File: src/rtl/muldiv_pkg.sv
// Shared definitions for the sequential multiply/divide controller.
// Covers the operand width, counter width, op codes and FSM state encoding.
package muldiv_pkg;

  localparam int XLEN  = 64;
  localparam int CNT_W = 7;

  typedef enum logic {
    OP_MULU = 1'b0,
    OP_DIVU = 1'b1
  } op_e;

  typedef enum logic [1:0] {
    IDLE = 2'd0,
    ITER = 2'd1,
    DONE = 2'd2
  } state_e;

endpackage

File: src/rtl/add_sub_64bit.sv
// 64-bit adder/subtractor. mode=0 computes a+b; mode=1 computes a-b.
// In subtract mode, carry_flag=1 means no borrow occurred.
module add_sub_64bit (
  input  logic [63:0] a,
  input  logic [63:0] b,
  input  logic        mode,
  output logic [63:0] s,
  output logic        carry_flag,
  output logic        overflow_flag
);

  logic [63:0] b_eff;

  always_comb begin
    b_eff = mode ? ~b : b;
    {carry_flag, s} = {1'b0, a} + {1'b0, b_eff} + {64'd0, mode};
    overflow_flag = (a[63] == b_eff[63]) && (s[63] != a[63]);
  end

endmodule

File: src/rtl/seq_muldiv_ctrl.sv
// Multi-cycle unsigned 64x64 MULU/DIVU sequencer.
// Performs one add or subtract per clock on a shared add_sub_64bit.
module seq_muldiv_ctrl
  import muldiv_pkg::*;
(
  input  logic            clk,
  input  logic            rst_n,
  input  logic            in_valid,
  output logic            in_ready,
  input  logic            in_op,
  input  logic [XLEN-1:0] in_a,
  input  logic [XLEN-1:0] in_b,
  input  logic            abort,
  output logic            out_valid,
  input  logic            out_ready,
  output logic [XLEN-1:0] out_hi,
  output logic [XLEN-1:0] out_lo,
  output logic            out_div0
);

  state_e           state;
  op_e              op_q;
  logic [CNT_W-1:0] cnt;
  // hi_q/lo_q hold acc_hi/acc_lo for MULU and rem/quo for DIVU;
  // b_q holds the multiplicand for MULU and the divisor for DIVU.
  logic [XLEN-1:0]  hi_q, lo_q, b_q;
  logic [XLEN-1:0]  nxt_hi, nxt_lo;

  logic [XLEN-1:0]  add_a, add_b, add_s;
  logic             add_mode, add_c, adder_ovf_unused;
  logic             div_msb;
  logic [XLEN-1:0]  div_rsh;

  add_sub_64bit u_add_sub (
    .a             (add_a),
    .b             (add_b),
    .mode          (add_mode),
    .s             (add_s),
    .carry_flag    (add_c),
    .overflow_flag (adder_ovf_unused)
  );

  always_comb begin
    div_msb  = hi_q[XLEN-1];
    div_rsh  = {hi_q[XLEN-2:0], lo_q[XLEN-1]};
    add_mode = 1'b0;
    add_a    = hi_q;
    add_b    = b_q;
    nxt_hi   = hi_q;
    nxt_lo   = lo_q;
    if (op_q == OP_DIVU) begin
      add_a    = div_rsh;
      add_mode = (state == ITER);
      // A set msb means the shifted remainder already exceeds any divisor.
      if (div_msb || add_c) begin
        nxt_hi = add_s;
        nxt_lo = {lo_q[XLEN-2:0], 1'b1};
      end else begin
        nxt_hi = div_rsh;
        nxt_lo = {lo_q[XLEN-2:0], 1'b0};
      end
    end else if (lo_q[0]) begin
      {nxt_hi, nxt_lo} = {add_c, add_s, lo_q[XLEN-1:1]};
    end else begin
      {nxt_hi, nxt_lo} = {1'b0, hi_q, lo_q[XLEN-1:1]};
    end
  end

  always_ff @(posedge clk or negedge rst_n) begin
    if (!rst_n) begin
      state     <= IDLE;
      in_ready  <= 1'b1;
      out_valid <= 1'b0;
      out_hi    <= '0;
      out_lo    <= '0;
      out_div0  <= 1'b0;
      cnt       <= '0;
      op_q      <= OP_MULU;
      hi_q      <= '0;
      lo_q      <= '0;
      b_q       <= '0;
    end else begin
      case (state)
        IDLE: begin
          if (in_valid && !abort) begin
            cnt      <= '0;
            op_q     <= op_e'(in_op);
            in_ready <= 1'b0;
            if ((op_e'(in_op) == OP_DIVU) && (in_b == '0)) begin
              out_hi    <= in_a;
              out_lo    <= '1;
              out_div0  <= 1'b1;
              out_valid <= 1'b1;
              state     <= DONE;
            end else begin
              hi_q  <= '0;
              lo_q  <= (op_e'(in_op) == OP_MULU) ? in_b : in_a;
              b_q   <= (op_e'(in_op) == OP_MULU) ? in_a : in_b;
              state <= ITER;
            end
          end
        end
        ITER: begin
          if (abort) begin
            state    <= IDLE;
            in_ready <= 1'b1;
          end else begin
            hi_q <= nxt_hi;
            lo_q <= nxt_lo;
            cnt  <= cnt + 1'b1;
            if (cnt == CNT_W'(XLEN - 1)) begin
              out_hi    <= nxt_hi;
              out_lo    <= nxt_lo;
              out_div0  <= 1'b0;
              out_valid <= 1'b1;
              state     <= DONE;
            end
          end
        end
        DONE: begin
          if (abort || out_ready) begin
            out_valid <= 1'b0;
            in_ready  <= 1'b1;
            state     <= IDLE;
          end
        end
        default: begin
          state     <= IDLE;
          in_ready  <= 1'b1;
          out_valid <= 1'b0;
        end
      endcase
    end
  end

endmodule

File: config.mk
export PLATFORM = ihp-sg13g2
export DESIGN_NAME = seq_muldiv_ctrl
export DESIGN_NICKNAME = d
export VERILOG_FILES = /design/src/rtl/muldiv_pkg.sv /design/src/rtl/add_sub_64bit.sv /design/src/rtl/seq_muldiv_ctrl.sv
export SDC_FILE = /design/constraint.sdc
export NUM_CORES = 1
export LEC_CHECK = 0
export ABC_AREA = 1
export BUFFER_PORTS_ARGS = -buffer_cell sg13g2_buf_2
export CORE_ASPECT_RATIO = 1.4
export CORE_MARGIN = 30
export CORE_UTILIZATION = 53
export CTS_CLUSTER_SIZE = 5
export DETAILED_ROUTE_END_ITERATION = 12
export PLACE_DENSITY = 0.84
export SLEW_MARGIN = 20
export SYNTH_ARGS = -nofsm -noshare
export SYNTH_HDL_FRONTEND = slang
export SYNTH_SLANG_ARGS = --single-unit
export TNS_END_PERCENT = 20
File: constraint.sdc
create_clock -name clk -period 5.05 [get_ports clk]
set_input_delay 1.01 -clock clk [delete_from_list [all_inputs] [get_ports clk]]
set_output_delay 1.01 -clock clk [all_outputs]
set_load 0.01 [all_outputs]
==> results of run 1 <==
[flip-flops by register name (all words and copies together) (netlist names)]
register and cells:
lo_q 64, op_q 1, out_hi 64, cnt 7, out_lo 64, out_div0 1
state 2, out_valid 1, add_b 64, hi_q 64, in_ready 1
[worst max-delay path, delay by kind of cell, from the launching register on]
family	cells	cell delay, ns
AOI/OAI and AO/OA	2	0.11
and+or+nand+nor	31	2.34
DFF	1	0.24
buffers and inverters	10	1.65
[kinds of logic (layout without fill, tap and decap cells)]
| kind of cell | after synthesis | in the layout | share of synthesized area, % |
|---|---|---|---|
| AOI/OAI and AO/OA | 871 | 871 | 19.6 |
| xor gates and xnor gates | 123 | 123 | 4.32 |
| buffers and inverters | 509 | 999 | 8.99 |
| DFF | 333 | 333 | 39.5 |
| muxes | 1 | 1 | 0.0439 |
| and+or+nand+nor | 1432 | 1432 | 27.6 |
[worst max-delay path by stage]
stage,end
after floorplan,hi_q[52]
after global placement,out_hi[38]
after detailed placement,hi_q[20]
after CTS,hi_q[16]
after global routing,hi_q[20]
final,hi_q[14]
[synthesized netlist by cell type]
cell / number
a21o_1: 4
a21oi_1: 411
a21oi_2: 1
a221oi_1: 6
a22oi_1: 69
and2_1: 25
and3_1: 1
buf_1: 157
buf_16: 5
buf_2: 6
buf_4: 17
buf_8: 15
dfrbpq_1: 333
inv_1: 307
inv_2: 1
inv_4: 1
mux2_1: 1
nand2_1: 726
nand2_2: 82
nand2b_1: 72
nand3_1: 84
nand3b_1: 1
nor2_1: 269
nor2_2: 5
nor2b_1: 141
nor3_1: 8
nor4_1: 18
o21ai_1: 380
xnor2_1: 114
xor2_1: 9
[area by class of cell]
class                      instances  area (um^2)
inverter                         309         1690
fill                            3991        28900
clock buffer                      97         4400
clock inverter                     1         7.26
timing repair buffer             592         4800
sequential                       333        16300
multi-input combinational       2427        21300
[power by group]
group,total (mW),internal [mW],switching (mW)
sequential,5.71,5.26,0.448
combinational,7.79,2.77,5.03
clock,3.85,2.78,1.07
[routing by layer]
metal	global-route usage [%]	up-vias	share of wire (%)
Metal2	29.9	11000	50
Metal1	-	11800	-
Metal4	0.402	6	7.4
Metal3	17.3	1119	42
Metal5	0	-	0.052
==> flow_metrics.py, run 1 <==
metrics = {
    "cts": {
        "clock_latency_ns": 0.33,
        "path_clk_slew_ns": 0.02,
        "cts_max_level": 4,
        "ctsHoldBuffers": 0,
        "cts_tree": "done",
        "cts_root_buffer": "buf_16",
        "clkSinkCount": 333,
        "numCtsBuffers": 84,
        "post_cts.repair.setup_buffers": 0,
        "cts_buffer_depth": 3,
        "cts_resized": 0,
    },
    "critical_path": {
        "end_kind": "register",
        "setup.worst_path.start": "op_q",
        "critPathSlowestCell": "nor2_2",
        "critPathMaxFanout": 8,
        "ff2ff_path_depth": 43,
        "critPathRequiredTime_ns": 5.25,
        "path_class": "reg2reg",
        "reg2reg_to": "hi_q[14]",
        "cp.arrival_ns": 4.70,
        "crit-reg2reg-launch": "op_q",
        "max_stage_delay_ns": 0.28,
        "cp-start-kind": "register",
        "ff2ff_setup_slack_ns": 0.55,
        "cp_common_cell": "nand2_2",
    },
    "yosys": {
        "synth_top_area_share_pct": 39.5,
        "synth_area_um2": 41300,
        "syn-num-nets": 3403,
        "yosys.cell_types.count": 30,
        "ys_seq_elements": 333,
        "yosysTopAreaCell": "dfrbpq_1",
        "synth_cells": 3269,
        "yosysSeqAreaShare_pct": 39.5,
        "avgSynthCellArea_um2": 12.6,
        "synth_area_leaders": "dfrbpq_1 40%, nand2_1 13%, a21oi_1 9.0%",
        "yosys_warnings": 1,
    },
    "timing": {
        "fin_worst_skew_ns": 0.0231,
        "setup_viol": 0,
        "fmaxAchievable_ghz": 0.222,
        "drv_fanout": 1,
        "period_minus_slack_ns": 4.50,
        "rsz0062_at_grt": "false",
        "hold_viol": 0,
        "fin_ws_ns": 0.547,
        "slew_violations": 0,
        "period_share_pct": 89.2,
        "max_slew_margin_pct": 73.3,
        "holdWs_ns": 0.286,
        "fin_setup_tns_ns": 0,
        "tightest_slew_ns": 0.669,
    },
    "cells_and_area": {
        "layout_commonest_cell": "nand2_1",
        "final_nets": 3881,
        "antenna-diode-count": 0,
        "drive_gt1_share_pct": 12.2,
        "fin_area_um2": 48500,
        "area_growth_pct": 17.4,
        "final_util_pct": 62.7,
        "final_cells": 3759,
        "final_cell_mix": "726 x nand2_1, 411 x a21oi_1, 380 x o21ai_1, 333 x dfrbpq_1, 320 x buf_1",
    },
    "run": {
        "maxCapViolCount": 0,
    },
    "global_route": {
        "grt-ovfl-total": 0,
        "grt_pass1_vias": 22100,
        "grt_max_degree": 17,
        "grt_pass1_wl_mm": 158,
        "grtUsageTotal_pct": 11.5,
        "antenna_found_initial": 0,
    },
    "min_path": {
        "min_path_type": "reg2reg",
        "min_path_cells": 2,
        "worstHoldStart": "out_lo[28]",
        "min_to": "out_lo[28]",
    },
    "power_and_ir_drop": {
        "p_leak_nw": 2140,
        "totalPowerFinal_mw": 17.4,
        "peakVddDrop_mv": 7.90,
        "power_density_nw_per_um2": 358,
    },
    "drt": {
        "wl_mm": 105,
        "wl_metal2_mm": 52.9,
        "route.detailed.drc": 0,
        "drt-initial-drc-count": 1768,
        "wl_per_cell_um": 27.9,
        "ant_nets": 0,
        "first_pass_iters": 5,
        "wl_metal4_mm": 7.79,
        "vias_per_cell": 6.37,
        "num_vias": 23900,
        "wl_metal3_mm": 44.2,
    },
    "place": {
        "dp_slack_ns": 0.786,
        "portBuffers": 264,
        "gp_congestion": 0.582,
        "post-dp-hpwl_mm": 83.7,
        "placed_cell_area_um2": 44100,
        "numPlacedInstances": 3661,
    },
    "floorplanning": {
        "num_rows": 87,
        "die-area_um2": 115000,
        "die_y_um": 390,
        "initial_utilization_pct": 53.4,
        "n_tap_cell": 0,
        "die_w_um": 296,
        "pin_count": 265,
        "core_um2": 77300,
    },
    "outcome": {
        "violations": "max-fanout violations",
        "status": "finished, violations left",
    },
}
Power figures use the tool's default switching activity.
==> inputs of run 2 (changes only) <==
--- a/config.mk
+++ b/config.mk
@@ -9,10 +9,12 @@
 export BUFFER_PORTS_ARGS = -buffer_cell sg13g2_buf_2
 export CORE_ASPECT_RATIO = 1.4
 export CORE_MARGIN = 30
-export CORE_UTILIZATION = 53
+export CORE_UTILIZATION = 57
+export CTS_CLUSTER_DIAMETER = 150
 export CTS_CLUSTER_SIZE = 5
 export DETAILED_ROUTE_END_ITERATION = 12
-export PLACE_DENSITY = 0.84
+export MAX_ROUTING_LAYER = Metal4
+export PLACE_DENSITY = 0.89
 export SLEW_MARGIN = 20
 export SYNTH_ARGS = -nofsm -noshare
 export SYNTH_HDL_FRONTEND = slang
==> flow_metrics.py, run 2 (same netlist as run 1, synthesis figures left out) <==
metrics = {
    "cts": {
        "post_cts.repair.setup_buffers": 0,
        "cts_tree": "done",
        "clkSinkCount": 333,
        "cts_resized": 0,
        "cts_max_level": 4,
        "cts_root_buffer": "buf_16",
        "numCtsBuffers": 84,
        "path_clk_slew_ns": 0.02,
        "ctsHoldBuffers": 0,
        "clock_latency_ns": 0.33,
        "cts_buffer_depth": 3,
    },
    "cells_and_area": {
        "final_cells": 3761,
        "area_growth_pct": 17.4,
        "final_cell_mix": "726 x nand2_1, 411 x a21oi_1, 380 x o21ai_1, 333 x dfrbpq_1, 319 x buf_1",
        "antenna-diode-count": 0,
        "drive_gt1_share_pct": 12.3,
        "layout_commonest_cell": "nand2_1",
        "final_nets": 3883,
    },
    "drt": {
        "wl_mm": 106,
        "wl_metal4_mm": 10.7,
        "num_vias": 24500,
        "vias_per_cell": 6.50,
        "drt-initial-drc-count": 2090,
        "wl_per_cell_um": 28.3,
        "first_pass_iters": 6,
        "wl_metal3_mm": 44.8,
        "wl_metal2_mm": 51.0,
        "route.detailed.drc": 0,
        "ant_nets": 0,
    },
    "global_route": {
        "grtUsageTotal_pct": 17.4,
        "grt_pass1_vias": 23000,
        "antenna_found_initial": 0,
        "grt_max_degree": 17,
        "grt-ovfl-total": 0,
        "grt_pass1_wl_mm": 161,
    },
    "critical_path": {
        "max_stage_delay_ns": 0.26,
        "cp.arrival_ns": 4.57,
        "critPathRequiredTime_ns": 5.24,
        "cp-start-kind": "register",
        "critPathSlowestCell": "dfrbpq_1",
        "path_class": "reg2reg",
        "cp_common_cell": "buf_1",
        "ff2ff_path_depth": 35,
        "end_kind": "register",
        "critPathMaxFanout": 8,
    },
    "floorplanning": {
        "initial_utilization_pct": 57.3,
        "core_um2": 72100,
        "pin_count": 265,
        "die_w_um": 287,
        "n_tap_cell": 0,
        "num_rows": 84,
        "die_y_um": 378,
        "die-area_um2": 109000,
    },
    "min_path": {
        "min_path_cells": 2,
        "min_path_type": "reg2reg",
    },
    "timing": {
        "tightest_slew_ns": 0.460,
        "fmaxAchievable_ghz": 0.229,
        "setup_viol": 0,
        "period_minus_slack_ns": 4.37,
        "fin_setup_tns_ns": 0,
        "slew_violations": 0,
        "fin_worst_skew_ns": 0.0233,
        "max_slew_margin_pct": 81.6,
        "hold_viol": 0,
        "drv_fanout": 1,
        "rsz0062_at_grt": "false",
        "period_share_pct": 86.6,
    },
    "power_and_ir_drop": {
        "peakVddDrop_mv": 11.4,
        "p_leak_nw": 1830,
        "power_density_nw_per_um2": 359,
    },
    "outcome": {
        "violations": "max-fanout violations",
        "status": "finished, violations left",
    },
    "place": {
        "portBuffers": 264,
        "gp_congestion": 0.757,
        "numPlacedInstances": 3663,
        "post-dp-hpwl_mm": 82.0,
    },
    "run": {
        "maxCapViolCount": 0,
    },
}
## run 2: report_power, final
part / switching [mW] / internal (mW)
Clock: 1.06 / 2.78
Sequential: 0.486 / 5.26
Combinational: 5.02 / 2.77
## run 2: critical path: cells and delay by family, from the launching register on
kind | cells | cell delay (ns)
and+or+nand+nor | 18 | 1.38
buffers and inverters | 14 | 2.36
AOI/OAI and AO/OA | 3 | 0.27
DFF | 1 | 0.26
## run 2: worst paths after layout
path	start	to	slack, ns
worst max-delay path	op_q	hi_q[9]	0.68
worst min-delay path	out_lo[26]	out_lo[26]	0.28
worst max register to register	op_q	hi_q[9]	0.68
worst min register to register	out_lo[26]	out_lo[26]	0.28
max in group asynchronous	rst_n	add_b[42]	2.95
min in group asynchronous	rst_n	out_lo[11]	0.93
## run 2: area by class of cell
type | count | area (um^2)
fillers | 3449 | 23600
multi-input cells | 2427 | 21300
repair buffers | 594 | 4820
flip-flops and latches | 333 | 16300
clock buffers | 97 | 4400
inverters | 309 | 1690
clock inverters | 1 | 7.26
## run 2: per-stage QoR
| stage | area (um^2) | total power, mW | setup slack, ns | hold WS (ns) | util [%] |
|---|---|---|---|---|---|
| finish | 48500 | 17.4 | 0.675 | 0.285 | 67.3 |
| global route | 48500 | 18.4 | 0.235 | 0.297 | 67.3 |
| CTS | 48500 | 17.3 | 0.766 | 0.287 | 67.3 |
| detailed placement | 44100 | 13.2 | 0.830 | 0.280 | 61.2 |
| global placement | 44100 | 13.0 | 0.975 | 0.276 | 61.2 |
| floorplan | 41300 | 11.2 | 2.08 | 0.267 | - |
## run 2: layer usage
metal,part of all wire (%),GRT usage (%)
Metal2,48,31.8
Metal3,42,18.7
Metal4,10,1.43
Metal5,0,-
